This run uses the IHP SG13G2 PDK with a modified .lib file. The gates' delay, capacitance and power values were changed, so the results differ from those of the original IHP SG13G2. The other PDK files (.lef, .gds, wire RC) are unchanged.

$ cat src/rtl/axis_slave_fifo.sv
// AXI4-Stream receive buffer: DEPTH-entry first-word-fall-through FIFO with
// fill-level and packet counters. PACKET_MODE selects cut-through or store-and-forward.
//
// state  | meaning
// IDLE   | output withheld, waiting for the release condition
// STREAM | head entry presented on the master port
module axis_slave_fifo #(
  parameter int DATA_WIDTH  = 8,
  parameter int DEPTH       = 16,
  parameter int PACKET_MODE = 0
) (
  input  logic                     s_axis_clk,
  input  logic                     s_axis_resetn,
  input  logic                     s_axis_tvalid,
  input  logic [DATA_WIDTH-1:0]    s_axis_tdata,
  input  logic                     s_axis_tlast,
  output logic                     s_axis_tready,
  output logic                     m_axis_tvalid,
  output logic [DATA_WIDTH-1:0]    m_axis_tdata,
  output logic                     m_axis_tlast,
  input  logic                     m_axis_tready,
  output logic [$clog2(DEPTH):0]   fill_level,
  output logic [15:0]              pkt_count
);

  localparam int AW = $clog2(DEPTH);
  localparam logic [AW:0] PTR_ONE = (AW+1)'(1);
  localparam logic [AW:0] DEPTH_L = (AW+1)'(DEPTH);

  typedef enum logic {IDLE, STREAM} state_t;

  logic [DATA_WIDTH:0] mem [DEPTH];
  logic [AW:0]         wr_ptr, rd_ptr, complete_pkts;
  logic [AW:0]         wr_ptr_nxt, rd_ptr_nxt, cpl_nxt, count_nxt;
  logic [DATA_WIDTH:0] head;
  logic                full, empty;
  logic                wr_en, rd_en, wr_last, rd_last;
  state_t              state;

  // A packet larger than the FIFO can never complete, so a full FIFO also
  // releases in store-and-forward mode.
  function automatic logic release_ok(input logic [AW:0] count, input logic [AW:0] cpl);
    if (count == '0) return 1'b0;
    if (PACKET_MODE == 0) return 1'b1;
    return (cpl != '0) || (count == DEPTH_L);
  endfunction

  assign empty         = (wr_ptr == rd_ptr);
  assign full          = (wr_ptr[AW-1:0] == rd_ptr[AW-1:0]) && (wr_ptr[AW] != rd_ptr[AW]);
  assign head          = mem[rd_ptr[AW-1:0]];
  assign s_axis_tready = !full;
  assign m_axis_tvalid = (state == STREAM);
  assign m_axis_tdata  = head[DATA_WIDTH-1:0];
  assign m_axis_tlast  = head[DATA_WIDTH];
  assign fill_level    = wr_ptr - rd_ptr;

  assign wr_en   = s_axis_tvalid && !full;
  assign rd_en   = m_axis_tvalid && m_axis_tready;
  assign wr_last = wr_en && s_axis_tlast;
  assign rd_last = rd_en && head[DATA_WIDTH];

  always_comb begin
    wr_ptr_nxt = wr_en ? (wr_ptr + PTR_ONE) : wr_ptr;
    rd_ptr_nxt = rd_en ? (rd_ptr + PTR_ONE) : rd_ptr;
    count_nxt  = wr_ptr_nxt - rd_ptr_nxt;
    cpl_nxt    = complete_pkts;
    if (wr_last && !rd_last)
      cpl_nxt = complete_pkts + PTR_ONE;
    else if (!wr_last && rd_last)
      cpl_nxt = complete_pkts - PTR_ONE;
  end

  always_ff @(posedge s_axis_clk) begin
    if (wr_en)
      mem[wr_ptr[AW-1:0]] <= {s_axis_tlast, s_axis_tdata};
  end

  always_ff @(posedge s_axis_clk or negedge s_axis_resetn) begin
    if (!s_axis_resetn) begin
      state         <= IDLE;
      wr_ptr        <= '0;
      rd_ptr        <= '0;
      complete_pkts <= '0;
      pkt_count     <= '0;
    end else begin
      wr_ptr        <= wr_ptr_nxt;
      rd_ptr        <= rd_ptr_nxt;
      complete_pkts <= cpl_nxt;
      if (wr_last)
        pkt_count <= pkt_count + 16'd1;
      case (state)
        IDLE: begin
          if (release_ok(fill_level, complete_pkts))
            state <= STREAM;
        end
        STREAM: begin
          // Mid-packet reads keep streaming; only an emptied FIFO or a packet
          // boundary without a further releasable packet drops tvalid.
          if (rd_en) begin
            if (count_nxt == '0)
              state <= IDLE;
            else if (rd_last && !release_ok(count_nxt, cpl_nxt))
              state <= IDLE;
          end
        end
        default: state <= IDLE;
      endcase
    end
  end

  logic unused_empty;
  assign unused_empty = empty;

endmodule
$ cat config.mk
export PLATFORM = ihp-sg13g2
export DESIGN_NAME = axis_slave_fifo
export DESIGN_NICKNAME = d
export VERILOG_FILES = /design/src/rtl/axis_slave_fifo.sv
export SDC_FILE = /design/constraint.sdc
export NUM_CORES = 1
export LEC_CHECK = 0
export BUFFER_PORTS_ARGS = -buffer_cell sg13g2_buf_1
export CORE_ASPECT_RATIO = 0.5
export CORE_UTILIZATION = 52
export DETAILED_ROUTE_END_ITERATION = 6
export LIB_FILES = /design/modified/sg13g2_stdcell_typ_1p20V_25C.lib
export PLACE_DENSITY = 0.75
export RECOVER_POWER = 100
export SLEW_MARGIN = 10
export SYNTH_ARGS = -nofsm -noshare
export SYNTH_HDL_FRONTEND = slang
export SYNTH_SLANG_ARGS = --single-unit
export TNS_END_PERCENT = 100
$ cat constraint.sdc
create_clock -name s_axis_clk -period 1.1 [get_ports s_axis_clk]
set_input_delay 0 -clock s_axis_clk [delete_from_list [all_inputs] [get_ports s_axis_clk]]
set_output_delay 0 -clock s_axis_clk [all_outputs]
set_load 0.1 [all_outputs]
$ cat ihp-sg13g2_excerpts/config.mk
# From ihp-sg13g2/config.mk (excerpt)
# The design's config.mk overrides what is set with ?=.
export DONT_USE_CELLS += \
sg13g2_lgcp_1 \
sg13g2_sighold \
sg13g2_slgcp_1 \
sg13g2_dfrbp_2
export MIN_ROUTING_LAYER    ?= Metal2
export MAX_ROUTING_LAYER    ?= Metal5
$ cat ihp-sg13g2_excerpts/tech.lef
# From ihp-sg13g2/lef/sg13g2_tech.lef (excerpt)
LAYER Metal2
  TYPE ROUTING ;
  DIRECTION VERTICAL ;
  PITCH 0.48 ;
  WIDTH 0.20 ;
END Metal2
LAYER Metal3
  TYPE ROUTING ;
  DIRECTION HORIZONTAL ;
  PITCH 0.42 ;
  WIDTH 0.20 ;
END Metal3
LAYER Metal4
  TYPE ROUTING ;
  DIRECTION VERTICAL ;
  PITCH 0.48 ;
  WIDTH 0.20 ;
END Metal4
LAYER Metal5
  TYPE ROUTING ;
  DIRECTION HORIZONTAL ;
  PITCH 0.42 ;
  WIDTH 0.20 ;
END Metal5
# From ihp-sg13g2/lef/sg13g2_stdcell.lef (excerpt)
SITE CoreSite
  CLASS CORE ;
  SIZE 0.48 BY 3.78 ;
END CoreSite
$ cat ihp-sg13g2_excerpts/setRC.tcl
# From ihp-sg13g2/setRC.tcl (excerpt)
# kohm/um and pF/um, for estimates until the routed wires are extracted.
set_layer_rc -layer Metal2 -resistance 2.53519E-03 -capacitance 1.69121E-04
set_layer_rc -layer Metal3 -resistance 1.54329E-03 -capacitance 1.82832E-04
set_layer_rc -layer Metal4 -resistance 6.31424E-04 -capacitance 1.66454E-04
set_layer_rc -layer Metal5 -resistance 6.84051E-04 -capacitance 8.57431E-05
set_wire_rc -signal -resistance 2.07259E-03 -capacitance 1.73072E-04
set_wire_rc -clock -resistance 2.48603E-03 -capacitance 1.44812E-04
$ cat ihp-sg13g2_excerpts/modified/cells.lib
/* modified .lib (not the original values) */
/* An excerpt, not the whole library; the values are the modified ones that the flow read. It holds,
   for a selection of cell families, the type with the most instances after synthesis of run 1. Some
   cells of the worst setup path after synthesis of run 1 are included. Some of that path's arcs
   have their delay table, with only the index points near the path's slews and loads. Further
   tables are examples, with their first few index points only. Everything else is left out. */
/* /design/modified/sg13g2_stdcell_typ_1p20V_25C.lib (modified) */
library (sg13g2_stdcell_typ_1p20V_25C) {
  delay_model : table_lookup;
  capacitive_load_unit (1,pf);
  leakage_power_unit : "1pW";
  time_unit : "1ns";
  voltage_unit : "1V";
  nom_voltage : 1.2;
  power_lut_template (POWER_7x7ds1) {
    variable_1 : input_transition_time;
    variable_2 : total_output_net_capacitance;
  }
  lu_table_template (TIMING_DELAY_7x7ds1) {
    variable_1 : input_net_transition;
    variable_2 : total_output_net_capacitance;
  }
  power_lut_template (passive_POWER_7x1ds1) {
    variable_1 : input_transition_time;
  }
  cell (sg13g2_a21oi_1) {
    area : 9.072;
    pin (Y) {
      direction : "output";
      function : "!((A1*A2)+B1)";
      timing () {
        related_pin : "A1";
        timing_sense : negative_unate;
        timing_type : combinational;
        cell_fall (TIMING_DELAY_7x7ds1) {
          index_1 ("0.3294, 0.6408, 1.263");
          index_2 ("0.001, 0.0234");
          values ( \
            "0.0695175, 0.168486", \
            "0.0913768, 0.222617", \
            "0.12062, 0.299786" \
          );
        }
      }
    }
    pin (A1) {
      direction : "input";
      capacitance : 0.00340573;
      rise_capacitance : 0.00337409;
      fall_capacitance : 0.00343737;
    }
    pin (A2) {
      direction : "input";
      capacitance : 0.00344592;
      rise_capacitance : 0.00349828;
      fall_capacitance : 0.00339357;
    }
    pin (B1) {
      direction : "input";
      capacitance : 0.00325247;
      rise_capacitance : 0.00333214;
      fall_capacitance : 0.0031728;
    }
  }
  cell (sg13g2_a22oi_1) {
    area : 10.8486;
    cell_leakage_power : 113.869;
    pin (Y) {
      direction : "output";
      function : "!((A1*A2)+(B1*B2))";
    }
    pin (A1) {
      direction : "input";
      capacitance : 0.00350708;
      rise_capacitance : 0.00348104;
      fall_capacitance : 0.00353311;
    }
    pin (A2) {
      direction : "input";
      capacitance : 0.00349813;
      rise_capacitance : 0.00355618;
      fall_capacitance : 0.00344009;
    }
    pin (B1) {
      direction : "input";
      capacitance : 0.00343279;
      rise_capacitance : 0.00358781;
      fall_capacitance : 0.00327779;
    }
    pin (B2) {
      direction : "input";
      capacitance : 0.00340739;
      rise_capacitance : 0.00347903;
      fall_capacitance : 0.00333576;
    }
  }
  cell (sg13g2_and2_1) {
    area : 9.072;
    cell_leakage_power : 107.336;
    pin (X) {
      direction : "output";
      function : "(A*B)";
      timing () {
        related_pin : "A";
        timing_sense : positive_unate;
        timing_type : combinational;
        cell_rise (TIMING_DELAY_7x7ds1) {
          index_1 ("0.0186, 0.0966, 0.174");
          index_2 ("0.001, 0.0234");
          values ( \
            "0.0397785, 0.0810492", \
            "0.0590923, 0.100947", \
            "0.0717666, 0.114117" \
          );
        }
      }
    }
    pin (A) {
      direction : "input";
      capacitance : 0.00343246;
      rise_capacitance : 0.0034349;
      fall_capacitance : 0.00343;
    }
    pin (B) {
      direction : "input";
      capacitance : 0.00342376;
      rise_capacitance : 0.00349583;
      fall_capacitance : 0.0033517;
    }
  }
  cell (sg13g2_buf_1) {
    area : 7.2576;
    cell_leakage_power : 89.3568;
    pin (X) {
      direction : "output";
      function : "A";
      timing () {
        related_pin : "A";
        timing_sense : positive_unate;
        timing_type : combinational;
        cell_rise (TIMING_DELAY_7x7ds1) {
          index_1 ("0.0186, 0.0966");
          index_2 ("0.039, 0.0648, 0.108");
          values ( \
            "0.170013, 0.246976, 0.375537", \
            "0.206376, 0.283218, 0.411976" \
          );
        }
      }
    }
    pin (A) {
      direction : "input";
      capacitance : 0.002535;
      rise_capacitance : 0.00256786;
      fall_capacitance : 0.00250214;
    }
  }
  cell (sg13g2_buf_8) {
    area : 23.5872;
    pin (X) {
      direction : "output";
      function : "A";
      timing () {
        related_pin : "A";
        timing_sense : positive_unate;
        timing_type : combinational;
        cell_rise (TIMING_DELAY_7x7ds1) {
          index_1 ("0.0186, 0.0966");
          index_2 ("0.001, 0.1872");
          values ( \
            "0.0597813, 0.137721", \
            "0.100236, 0.179434" \
          );
        }
      }
    }
    pin (A) {
      direction : "input";
      capacitance : 0.00959367;
      rise_capacitance : 0.00975391;
      fall_capacitance : 0.00943345;
    }
  }
  cell (sg13g2_dfrbpq_1) {
    area : 48.9888;
    cell_leakage_power : 597.304;
    pin (Q) {
      direction : "output";
      function : "IQ";
      timing () {
        related_pin : "CLK";
        timing_sense : non_unate;
        timing_type : rising_edge;
        cell_rise (TIMING_DELAY_7x7ds1) {
          index_1 ("0.0186, 0.0966");
          index_2 ("0.001, 0.0234");
          values ( \
            "0.109418, 0.155089", \
            "0.135718, 0.181791" \
          );
        }
      }
    }
    pin (CLK) {
      direction : "input";
      capacitance : 0.00282507;
      rise_capacitance : 0.00302874;
      fall_capacitance : 0.00258746;
      internal_power () {
        rise_power (passive_POWER_7x1ds1) {
          index_1 ("0.0186, 0.0966, 0.174");
          values ( \
            "0.00905838, 0.00874161, 0.00876326" \
          );
        }
      }
    }
    pin (D) {
      direction : "input";
      capacitance : 0.00144801;
      rise_capacitance : 0.00143772;
      fall_capacitance : 0.00145831;
    }
    pin (RESET_B) {
      direction : "input";
      capacitance : 0.00518839;
      rise_capacitance : 0.00519852;
      fall_capacitance : 0.00517995;
    }
    ff (IQ,IQN) {
      clear : "RESET_B'";
      clocked_on : "CLK";
      next_state : "D";
    }
  }
  cell (sg13g2_inv_1) {
    area : 5.4432;
    cell_leakage_power : 42.8422;
    pin (Y) {
      direction : "output";
      function : "!(A)";
      timing () {
        related_pin : "A";
        timing_sense : negative_unate;
        timing_type : combinational;
        cell_rise (TIMING_DELAY_7x7ds1) {
          index_1 ("0.0186, 0.0966");
          index_2 ("0.001, 0.0234");
          values ( \
            "0.0156292, 0.0645216", \
            "0.0302734, 0.096808" \
          );
        }
      }
    }
    pin (A) {
      direction : "input";
      capacitance : 0.00341227;
      rise_capacitance : 0.00347385;
      fall_capacitance : 0.00335069;
    }
  }
  cell (sg13g2_mux2_1) {
    area : 18.144;
    cell_leakage_power : 179.827;
    pin (X) {
      direction : "output";
      function : "(!S*A0)+(S*A1)";
      timing () {
        related_pin : "A0";
        timing_sense : positive_unate;
        timing_type : combinational;
        cell_rise (TIMING_DELAY_7x7ds1) {
          index_1 ("0.0186, 0.0966");
          index_2 ("0.001, 0.0234, 0.039");
          values ( \
            "0.0567666, 0.107509, 0.139404", \
            "0.0822841, 0.133266, 0.16523" \
          );
        }
      }
      internal_power () {
        related_pin : "S";
        rise_power (POWER_7x7ds1) {
          index_1 ("0.0186, 0.0966");
          index_2 ("0.001, 0.0234");
          values ( \
            "0.0108014, 0.0112543", \
            "0.0106927, 0.0111226" \
          );
        }
      }
    }
    pin (A0) {
      direction : "input";
      capacitance : 0.00305861;
      rise_capacitance : 0.00310531;
      fall_capacitance : 0.00301189;
    }
    pin (A1) {
      direction : "input";
      capacitance : 0.00317307;
      rise_capacitance : 0.00321959;
      fall_capacitance : 0.00312655;
    }
    pin (S) {
      direction : "input";
      capacitance : 0.00555534;
      rise_capacitance : 0.00560625;
      fall_capacitance : 0.00550443;
    }
  }
  cell (sg13g2_nand2_1) {
    area : 7.2576;
    cell_leakage_power : 82.0581;
    pin (Y) {
      direction : "output";
      function : "!(A*B)";
      timing () {
        related_pin : "A";
        timing_sense : negative_unate;
        timing_type : combinational;
        cell_rise (TIMING_DELAY_7x7ds1) {
          index_1 ("0.0186, 0.0966, 0.174");
          index_2 ("0.001, 0.0234, 0.039");
          values ( \
            "0.0168113, 0.0642766, 0.096271", \
            "0.0323421, 0.0958396, 0.128975", \
            "0.0400927, 0.120848, 0.157941" \
          );
        }
      }
    }
    pin (A) {
      direction : "input";
      capacitance : 0.00314566;
      rise_capacitance : 0.00319113;
      fall_capacitance : 0.0031002;
    }
    pin (B) {
      direction : "input";
      capacitance : 0.00324615;
      rise_capacitance : 0.00337467;
      fall_capacitance : 0.00311762;
    }
  }
  cell (sg13g2_nor2_1) {
    area : 7.2576;
    cell_leakage_power : 110.288;
    pin (Y) {
      direction : "output";
      function : "!(A+B)";
      timing () {
        related_pin : "A";
        timing_sense : negative_unate;
        timing_type : combinational;
        cell_rise (TIMING_DELAY_7x7ds1) {
          index_1 ("0.0186, 0.0966, 0.174");
          index_2 ("0.001, 0.0234, 0.039");
          values ( \
            "0.0243298, 0.100292, 0.152364", \
            "0.0380541, 0.118343, 0.17059", \
            "0.0455114, 0.134094, 0.187007" \
          );
        }
      }
    }
    pin (A) {
      direction : "input";
      capacitance : 0.00319271;
      rise_capacitance : 0.00316279;
      fall_capacitance : 0.00322264;
    }
    pin (B) {
      direction : "input";
      capacitance : 0.00306501;
      rise_capacitance : 0.00314241;
      fall_capacitance : 0.00298761;
    }
  }
  cell (sg13g2_o21ai_1) {
    area : 9.072;
    cell_leakage_power : 92.4472;
    pin (Y) {
      direction : "output";
      function : "!((A1+A2)*B1)";
      timing () {
        related_pin : "A1";
        timing_sense : negative_unate;
        timing_type : combinational;
        cell_rise (TIMING_DELAY_7x7ds1) {
          index_1 ("0.0186, 0.0966, 0.174");
          index_2 ("0.001, 0.0234, 0.039");
          values ( \
            "0.0481259, 0.161011, 0.238308", \
            "0.0686508, 0.184343, 0.261844", \
            "0.0819965, 0.204311, 0.282095" \
          );
        }
      }
    }
    pin (A1) {
      direction : "input";
      capacitance : 0.00448416;
      rise_capacitance : 0.00460736;
      fall_capacitance : 0.00436096;
    }
    pin (A2) {
      direction : "input";
      capacitance : 0.004443;
      rise_capacitance : 0.00469163;
      fall_capacitance : 0.00419437;
    }
    pin (B1) {
      direction : "input";
      capacitance : 0.00426881;
      rise_capacitance : 0.00438849;
      fall_capacitance : 0.00414912;
    }
  }
  cell (sg13g2_tiehi) {
    area : 7.2576;
    cell_leakage_power : 68.518;
    pin (L_HI) {
      direction : "output";
      function : "1";
    }
  }
  cell (sg13g2_xnor2_1) {
    area : 14.5152;
    cell_leakage_power : 243.459;
    pin (Y) {
      direction : "output";
      function : "!(A^B)";
      timing () {
        related_pin : "B";
        timing_sense : non_unate;
        timing_type : combinational;
        cell_rise (TIMING_DELAY_7x7ds1) {
          index_1 ("0.0186, 0.0966, 0.174");
          index_2 ("0.0648, 0.108, 0.18");
          values ( \
            "0.343463, 0.54727, 0.886723", \
            "0.373328, 0.577534, 0.916973", \
            "0.40224, 0.606295, 0.946518" \
          );
        }
      }
      internal_power () {
        related_pin : "B";
        rise_power (POWER_7x7ds1) {
          index_1 ("0.0186, 0.0966, 0.174");
          index_2 ("0.001, 0.0234, 0.039");
          values ( \
            "0.00811375, 0.00808003, 0.00789595", \
            "0.00776982, 0.00793062, 0.00789155", \
            "0.00777551, 0.00794484, 0.00788875" \
          );
        }
      }
    }
    pin (A) {
      direction : "input";
      capacitance : 0.00567801;
      rise_capacitance : 0.00571153;
      fall_capacitance : 0.00564449;
    }
    pin (B) {
      direction : "input";
      capacitance : 0.00513919;
      rise_capacitance : 0.00516071;
      fall_capacitance : 0.00511768;
    }
  }
}
(results with the modified .lib)
* The excerpt's cells in the synthesized netlist of run 1 *
cells by type
  cell              number  area (um^2)
  dfrbpq_1          171     8377.1
  mux2_1            145     2630.9
  buf_1             33      239.5
  xnor2_1           30      435.5
  nand2_1           20      145.2
  nor2_1            16      116.1
  buf_8             10      235.9
  and2_1            7       63.5
  inv_1             7       38.1
  o21ai_1           6       54.4
  a22oi_1           4       43.4
  a21oi_1           3       27.2
  tiehi             1       7.3
  other types (15)  122     2621.8
  all cells         575     15035.8

* Worst setup path after synthesis of run 1, arc by arc *
OpenSTA, ideal clock, no wires.

start of the path
  kind = flip-flop to output port
  clock arrival at the launching flip-flop = 0.0000 ns

arc by arc
  cell      pins      edges         input slew (ns)  fanout  load (pF)  cell delay (ns)
  dfrbpq_1  CLK -> Q  rise -> rise  0.0000           1       0.0098     0.1210
  buf_8     A -> X    rise -> rise  0.0355           10      0.0342     0.0825
  buf_1     A -> X    rise -> rise  0.0333           10      0.0955     0.3451
  a21oi_1   A1 -> Y   rise -> fall  0.4221           1       0.0051     0.0960
  xnor2_1   B -> Y    fall -> rise  0.0702           1       0.1000     0.5295

at the end point
  arrival = 1.1740 ns
  required time = 1.1000 ns
  setup slack = -0.0740 ns

(results with the modified .lib)
==> results of run 1 <==
==> sequential cells by signal (all words and copies together), names as in the netlist <==
register,cells
rd_ptr,5
wr_ptr,5
mem,144
m_axis_tvalid,1
pkt_count,16
==> metrics by stage <==
step           hold slack [ps]  cell area (um^2)  cells  setup TNS, ps  util (%)
5_1_grt                  208.7             19790    903         -25700     70.38
3_3_place_gp             190.9             16870    795              0     59.97
2_1_floorplan            67.91             16080    718         -2.067         -
4_1_cts                  192.4             19280    883          -2794     68.55
3_5_place_dp             193.9             16870    796              0     60.00
6_report                 195.8             19790    903         -16360     70.38
==> cells in the final DEF, fill, tap and decap left out, types with 2 or more instances in the layout <==
cell type,Yosys,final
nor2_2,0,6
dfrbpq_1,171,168
o21ai_1,6,6
nor2b_1,4,3
tiehi,1,144
nand2b_1,6,3
xnor2_1,30,30
buf_8,10,78
a22oi_1,4,4
nand3_1,18,18
mux2_1,145,145
a21oi_2,1,2
a21oi_1,3,2
inv_1,7,6
and3_1,2,2
buf_1,33,91
and4_2,1,2
nand2b_2,0,3
nor2_1,16,10
nand2_1,20,18
buf_4,11,9
buf_16,0,28
dlygate4sd3_1,0,12
and2_1,7,7
nand4_1,8,8
mux4_1,45,45
and4_1,4,3
a221oi_1,3,3
buf_2,5,26
xor2_1,9,9
nand2_2,0,2
nand3b_1,4,4
dfrbpq_2,0,3
==> cells by family (layout without fill, tap and decap cells) <==
family | count (synthesis) | in the layout | synth area share [%]
compound gates | 17 | 17 | 1.218
xor+xnor | 39 | 39 | 3.765
buf+inv | 66 | 251 | 4.779
flops | 171 | 171 | 55.71
mux | 190 | 190 | 28.90
other cells | 1 | 144 | 0.04827
simple gates | 91 | 91 | 5.575
==> timing repair <==
action                     in CTS  in global routing
setup endpoints to repair      14                158
pin swaps                      13                 20
hold buffers                   12                  0
setup buffers                  15                 20
gates resized for setup        68                 52
hold endpoints to repair      101                  0
==> power by group <==
group	internal (W)	switching, W
Combinational	0.00791	0.00697
Sequential	0.0101	0.00116
Clock	0.00461	0.00221
Total	0.0226	0.0103
==> path summary, 6_finish.rpt <==
| kind | slack, ps | start | depth (start not counted) | end |
|---|---|---|---|---|
| worst max register to register | -240 | rd_ptr[2] | 9 | mem[8][2] |
| worst min-delay path | 200 | pkt_count[15] | 1 | pkt_count[15] |
| worst max-delay path | -240 | rd_ptr[2] | 9 | mem[8][2] |
| worst min register to register | 200 | pkt_count[15] | 1 | pkt_count[15] |
| max in group asynchronous | 520 | s_axis_resetn | 3 | wr_ptr[3] |
| min in group asynchronous | 250 | s_axis_resetn | 2 | rd_ptr[4] |
==> worst reg2reg max path: cells and delay by family, from the launching register on <==
family	cells	stage delay (ps)
simple gates	3	430
buf+inv	3	300
compound gates	1	170
flops	1	140
xor+xnor	1	120
mux	1	110
==> area by class of cell <==
| type | count | area share [%] |
|---|---|---|
| Inverter | 7 | 0.2200 |
| Multi-Input combinational cell | 337 | 30.26 |
| Tie cell | 144 | 5.280 |
| Clock buffer | 60 | 8.103 |
| Timing Repair Buffer | 184 | 13.79 |
| Sequential cell | 171 | 42.35 |
==> metal layers <==
metal,GRT usage (%),part of all wire [%],up-vias
Metal2,19.39,50,2508
Metal3,15.19,47,112
Metal1,-,-,2763
Metal5,0,0,-
Metal4,0,2.9,0
==> results.cfg, run 1 <==
[sta]
period_share_pct = 121.9
hold_violations = 0
fin_skew_ps = 9.383
finalMaxSlewViolations = 0
setup_viol = 105
worst_pin_slew_ps = 455.3
layout_setup_ws_ps = -240.7
grt_setup_unrepaired = true
max-slew-margin-rel_pct = 81.84
fin_crit_ps = 1341
drv_fanout = 1
fmax_ghz = 0.7459

[die]
rows = 31
die_x_um = 275.5
initial_utilization_pct = 53.46
die-height_um = 155.2
core_mm2 = 0.02812
die-area_mm2 = 0.04277
tap-cell-count = 0
ios = 45

[synth]
synth.distinct_cells = 28
yosysMostFrequentCell = dfrbpq_1
netlist_top_cells_area = dfrbpq_1, mux2_1, mux4_1
synth_top_area_share_pct = 55.71
seq_area_frac_synth_pct = 55.71
synth_common_cells = dfrbpq_1, mux2_1, mux4_1, buf_1, xnor2_1
yosys_warnings = 1
synth_area_mm2 = 0.01504
synth_largest_area_cell = dfrbpq_1
synth_area_per_cell_um2 = 26.15
synth-seq-cells = 171
synthCells = 575
synthFlopType = dfrbpq_1

[routing]
metal4_length_um = 825
dr_wl_metal3_mm = 13.51
drt_iter0_markers = 283
wl_per_cell_um = 31.55
drt_wl_total_mm = 28.49
first_pass_iters = 6
ant_nets = 0
vias = 5383
viasPerCell = 5.961
drc = 0
wl_metal2_mm = 14.16

[clock_tree]
tritoncts = built
cts.sinks = 171
cts-root-buf = buf_8
clockBufferDepth = 3
clk_pin_slew_ps = 30
cts_max_level = 5
clock_latency_ps = 420
numCtsBuffers = 49

[placement]
port_buffers = 44
pre_cts_ws_ps = 15.27
gp_congestion = 0.4659
dp_hpwl_mm = 19.08

[worst_setup_path]
cp_max_fo = 6
endpoint_kind = register
critical_path.cell_chain = buf_1 > xnor2_1 > buf_1 > and4_2 > a21oi_1 > nand3b_1 > nand2b_2 > buf_8 > mux2_1
critPathLaunchType = register
crit_top_cell = buf_1
cp_top_family = simple AND/OR/NAND/NOR gates
worstSetupPathType = reg2reg
critPathBufInv = 3
crit_slowest_cell = nand3b_1
cp.arrival_ps = 1670
slowest_delay_ps = 220
required_ps = 1430

[power]
irDropWorstVdd_mv = 23.20
power.total_w = 0.03292
p_leak_nw = 779.3
p_per_area_mw_per_mm2 = 1663

[finish]
fill_cells = 1073
area_delta_synth_final_pct = 31.64
antenna_cells = 0
multiInputGateArea_mm2 = 0.005989
drive_above_1_share_pct = 17.94
layout.nets = 907
regArea_mm2 = 0.008383

[outcome]
status = finished, violations left
violations = max-fanout violations, negative setup slack

[global_routing]
antenna_found_initial = 0
grt-ovfl-total = 0
grt_usage_pct = 8.536
grt_max_degree = 17
grt_pass1_vias = 5759
grt_pass1_wl_mm = 41.51

[worst_hold_path]
hold_path_class = reg2reg

[job]
drv_cap = 0
Power figures use the tool's default switching activity.
==> run 2: changes to the inputs <==
- ABC_AREA: not set -> 1
- CORE_UTILIZATION: 52 -> 35
- PLACE_DENSITY: 0.75 -> not set
(results with the modified .lib)
==> run 2 against run 1 <==
Net effect: the flow still finishes with violations (max-fanout violations, negative setup slack); final area up 8.0%; clock skew down 2.0 ps; critical path depth up 4; fmax up 7.1%; clock power up 37%; non-clock buffer count up 36; synthesized cell count up 75%; highest routed layer unchanged.
==> results.cfg, run 2 <==
[sta]
setup_tns_ps = -4987
layout_setup_ws_ps = -151.2
grt_setup_unrepaired = true
finalMaxSlewViolations = 0
hold_violations = 0
setup_viol = 70
period_share_pct = 113.7
fmax_ghz = 0.7992
fin_crit_ps = 1251
worst_pin_slew_ps = 463.6
drv_fanout = 1
fin_skew_ps = 7.390
holdWs_ps = 195.4
max-slew-margin-rel_pct = 81.51

[die]
ios = 45
rows = 39
die-area_mm2 = 0.06211
die_x_um = 335.4
core_mm2 = 0.04423
initial_utilization_pct = 35.70
tap-cell-count = 0
die-height_um = 185.2

[worst_setup_path]
crit_slowest_cell = dfrbpq_2
slowest_delay_ps = 160
endpoint_kind = register
critPathBufInv = 4
cp.arrival_ps = 1490
cp_max_fo = 8
cp_top_family = simple AND/OR/NAND/NOR gates
required_ps = 1340
crit_top_cell = nor2_2
worstSetupPathType = reg2reg
critical_path.cell_chain = buf_1 > buf_2 > nor2_2 > nor2_2 > nand2_2 > nor3_2 > nor2_2 > nand3_1 > buf_4 > nor2_2 > buf_8 > nor2_1 > a21oi_1
critPathLaunchType = register

[finish]
area_delta_synth_final_pct = 35.37
regArea_mm2 = 0.008381
antenna_cells = 0
layout.nets = 1369
final_common_cell = nor2_1
final_cell_mix = nor2_1, a21oi_1, dfrbpq_1
fill_cells = 2498
largest_reg_flops = 144
stdcell_count = 1365
multiInputGateArea_mm2 = 0.005913
drive_above_1_share_pct = 16.85

[global_routing]
grt_pass1_wl_mm = 48.07
grt_usage_pct = 6.528
grt-ovfl-total = 0
antenna_found_initial = 0
grt_max_degree = 17
grt_pass1_vias = 7388

[clock_tree]
tritoncts = built
numCtsBuffers = 49
clockBufferDepth = 3
cts.sinks = 171
cts-root-buf = buf_16
clock_latency_ps = 320
cts_max_level = 5
clk_pin_slew_ps = 20

[job]
drv_cap = 0

[power]
irDropWorstVdd_mv = 34.88
p_leak_nw = 1829
p_per_area_mw_per_mm2 = 1620

[synth]
synthCells = 1007
synth_area_per_cell_um2 = 15.68
synth_largest_area_cell = dfrbpq_1
netlist_top_cells_area = dfrbpq_1, a21oi_1, nor2_1
seq_area_frac_synth_pct = 53.05
synthFlopType = dfrbpq_1
synth.distinct_cells = 28
synth_top_area_share_pct = 53.05
synth-seq-cells = 171
yosysMostFrequentCell = nor2_1
synth_area_mm2 = 0.01579
synth_common_cells = nor2_1, a21oi_1, dfrbpq_1, inv_1, o21ai_1
yosys_warnings = 1

[placement]
dp_hpwl_mm = 22.80
pre_cts_ws_ps = -9.310
port_buffers = 44
place_inst = 1245
gp_congestion = 0.4484

[routing]
viasPerCell = 5.491
drt_iter0_markers = 419
wl_per_cell_um = 23.10
first_pass_iters = 4
drc = 0
ant_nets = 0
vias = 7495
drt_wl_total_mm = 31.53

[outcome]
violations = max-fanout violations, negative setup slack
status = finished, violations left

[worst_hold_path]
hold_path_class = reg2reg
==> run 2: power breakdown <==
| part | switching, W | internal, W | total, W |
|---|---|---|---|
| registers | 0.00112 | 0.0100 | 0.0112 |
| clock network | 0.00258 | 0.00677 | 0.00936 |
| logic | 0.00823 | 0.00589 | 0.0141 |
==> run 2: area by class of cell <==
type | count | share of cell area (%)
sequential | 171 | 39.21
multi-input combinational | 669 | 27.66
timing repair buffer | 220 | 14.62
clock buffer | 60 | 10.86
tie | 144 | 4.889
inverter | 101 | 2.759
==> run 2: cells by family (layout without fill, tap and decap cells) <==
family / count (synthesis) / count (layout) / synth area share [%]
AND/OR/NAND/NOR: 373 / 373 / 19.14
flip-flops: 171 / 171 / 53.05
AO/OA/AOI/OAI: 277 / 277 / 15.98
other: 1 / 144 / 0.04596
buffers and inverters: 166 / 381 / 10.03
XOR/XNOR: 19 / 19 / 1.747
==> run 2: worst paths after layout <==
| kind | startpoint | end | slack (ps) | depth (start not counted) |
|---|---|---|---|---|
| max | rd_ptr[2] | mem[5][6] | -150 | 13 |
| min | mem[4][6] | mem[4][6] | 200 | 2 |
| max reg2reg | rd_ptr[2] | mem[5][6] | -150 | 13 |
| min reg2reg | mem[4][6] | mem[4][6] | 200 | 2 |
| max in group asynchronous | s_axis_resetn | pkt_count[1] | 390 | 3 |
| min in group asynchronous | s_axis_resetn | rd_ptr[0] | 390 | 2 |
==> run 2: worst reg2reg max path, stage delays in order, from the launching register on <==
cell	delay, ps
dfrbpq_2	160
buf_1	100
buf_2	100
nor2_2	50
nor2_2	30
nand2_2	30
nor3_2	30
nor2_2	70
nand3_1	120
buf_4	130
nor2_2	140
buf_8	140
nor2_1	20
a21oi_1	40
==> run 2: layer usage <==
metal,wire (um),part of all wire [%],track usage [%],vias to the layer above
Metal5,0,0,0,-
Metal4,974,3.1,0.09113,0
Metal3,13030,41,10.14,186
Metal2,17520,56,16.58,3347
Metal1,-,-,-,3962
==> run 2: timing repair <==
item	CTS	global route
setup buffers	11	38
hold buffers	12	0
resized for setup	62	76
gates cloned	0	0
endpoints found under the hold margin	75	0
endpoints found under the setup margin	15	140
pin swaps	9	23
==> run 2: per-stage QoR <==
| step | util (%) | instance area (um^2) | total power, W |
|---|---|---|---|
| CTS | 46.33 | 20490 | 0.03384 |
| global placement | 39.67 | 17550 | 0.02336 |
| floorplan | - | 16910 | 0.01966 |
| detailed placement | 39.67 | 17550 | 0.02366 |
| global route | 48.33 | 21380 | 0.03622 |
| finish | 48.33 | 21380 | 0.03464 |
==> run 3: changes to the inputs <==
- RECOVER_POWER: 100 -> 25
- clock period: 1.1 -> 1.55 ns (I/O delays scaled with it)
(results with the modified .lib)
==> run 3 against run 2 <==
Net effect: worst setup slack improved by 260 ps; sequential cell count did not move; cell count fell by 5.3%; non-clock buffer count fell by 72; critical path type is now reg2out; sequential power fell by 29%; the run ends with max-fanout violations unresolved; largest cell class unchanged; critical path depth fell by 5.
==> results.cfg, run 3 (synthesis results as in run 2) <==
[outcome]
violations = max-fanout violations
status = finished, violations left

[worst_setup_path]
required_ps = 1550
cp-endpoint = m_axis_tdata[6]
cp.arrival_ps = 1440
regToRegEndpoint = mem[9][0]
cp_max_fo = 7
worstSetupPathType = reg2out
r2r_cells = 11
rrSetupSlack_ps = 150
cp-startpoint = rd_ptr[1]
critPathLaunchType = register
endpoint_kind = primary output
timing.rr.start = rd_ptr[2]

[finish]
layout.nets = 1297
multiInputGateArea_mm2 = 0.005782
fin_util_pct = 44.23
largest_reg_flops = 144
stdcell_count = 1293
regArea_mm2 = 0.008377
final_cell_mix = nor2_1, a21oi_1, dfrbpq_1
fill_cells = 2661
drive_above_1_share_pct = 9.667
antenna_cells = 0
area_delta_synth_final_pct = 23.89
final_common_cell = nor2_1

[sta]
fmax_ghz = 0.6958
max-slew-margin-rel_pct = 81.29
setup_viol = 0
grt_setup_unrepaired = false
finalMaxSlewViolations = 0
period_share_pct = 92.73
setup_tns_ps = 0
drv_fanout = 1
hold_violations = 0
fin_skew_ps = 20.18
holdWs_ps = 195.8
worst_pin_slew_ps = 469.2
fin_crit_ps = 1437
layout_setup_ws_ps = 112.7

[routing]
ant_nets = 0
wl_per_cell_um = 22.76
viasPerCell = 5.528
drc = 0
drt_iter0_markers = 342
first_pass_iters = 4
drt_wl_total_mm = 29.42
vias = 7148

[die]
die-area_mm2 = 0.06211
tap-cell-count = 0
ios = 45
die-height_um = 185.2
core_mm2 = 0.04423
die_x_um = 335.4
rows = 39
initial_utilization_pct = 35.70

[clock_tree]
cts-root-buf = buf_16
clock_latency_ps = 330
numCtsBuffers = 49
tritoncts = built
clockBufferDepth = 3
cts.sinks = 171
cts_max_level = 5
clk_pin_slew_ps = 20
postCtsSetupBuffers = 0

[power]
switching_power_w = 0.008061
clockPowerShare_pct = 28.8
p_leak_nw = 1919
p_int_w = 0.01495
p_sw_share_pct = 35.03
p_per_area_mw_per_mm2 = 1176
combPwrFrac_pct = 36.7
pwr-share-seq_pct = 34.4
irDropWorstVdd_mv = 15.73

[placement]
gp_congestion = 0.4366
port_buffers = 44
pre_cts_ws_ps = 357.5
place_inst = 1221
dp_hpwl_mm = 22.25

[worst_hold_path]
hold_path_class = reg2reg

[global_routing]
grt_max_degree = 17
grt_pass1_vias = 7364
grt-ovfl-total = 0
grt_pass1_wl_mm = 46.80
grt_usage_pct = 6.296
antenna_found_initial = 0

[job]
drv_cap = 0
run 3: cell count changes in the layout (fill, tap and decap cells not counted), moves of 4 or more:
cell / delta
nor3_1: +4
buf_8: -47
a21oi_1: +6
nor2b_1: +5
buf_16: -8
buf_2: -9
a21oi_2: -6
nor2_2: -11
nor3_2: -4
nor2_1: +11
buf_4: -9
nor2b_2: -5
run 3: worst max-delay path, stage by stage, from the launching register on:
cell	delay, ps
dfrbpq_1	140
buf_1	190
buf_1	230
buf_2	190
a21oi_1	30
nand2_1	30
nand3_1	80
o21ai_1	80
buf_8	160
run 3: routing by layer:
layer	track usage, %	vias up	routed length [um]
Metal2	15.42	3212	16070
Metal3	10.27	97	12850
Metal5	0	-	18
Metal4	0.03505	4	493
Metal1	-	3835	-
run 3: worst min path at each step:
stage / depth (start not counted) / slack (ps) / from / endpoint
final: 2 / 200 / mem[5][7] / mem[5][7]
after global routing: 4 / 190 / s_axis_tdata[2] / mem[13][2]
after CTS: 2 / 190 / mem[0][1] / mem[0][1]
after detailed placement: 3 / 180 / s_axis_tdata[2] / mem[14][2]
after global placement: 3 / 180 / s_axis_tdata[7] / mem[14][7]
after floorplan: 0 / 70 / s_axis_resetn / m_axis_tvalid
run 3: cell type report:
cell class	count	share of cell area, %
Clock buffer	60	11.87
Sequential cell	171	42.82
Timing Repair Buffer	148	7.401
Inverter	101	3.005
Tie cell	144	5.342
Multi-Input combinational cell	669	29.56
run 3: repair_timing:
action | 4_1_cts | 5_1_grt
endpoints found under the setup margin | 0 | 8
gates resized for setup | 0 | 13
hold endpoints to repair | 85 | 0
hold buffers | 12 | 0
run 3: power by group through the flow:
| stage | Clock [W] | Sequential, W | Combinational (W) |
|---|---|---|---|
| after floorplan | 0 | 0.00798 | 0.00597 |
| after detailed placement | 0 | 0.00795 | 0.00839 |
| after global routing | 0.00689 | 0.00807 | 0.00916 |
| final | 0.00663 | 0.00792 | 0.00846 |
| after global placement | 0 | 0.00791 | 0.00828 |
| after CTS | 0.00668 | 0.00793 | 0.00845 |
run 3: stage by stage:
step / instance area (um^2) / total power [W]
floorplan: 16830 / 0.01395
global placement: 17060 / 0.01619
detailed placement: 17060 / 0.01634
CTS: 19580 / 0.02306
global route: 19560 / 0.02412
finish: 19560 / 0.02301
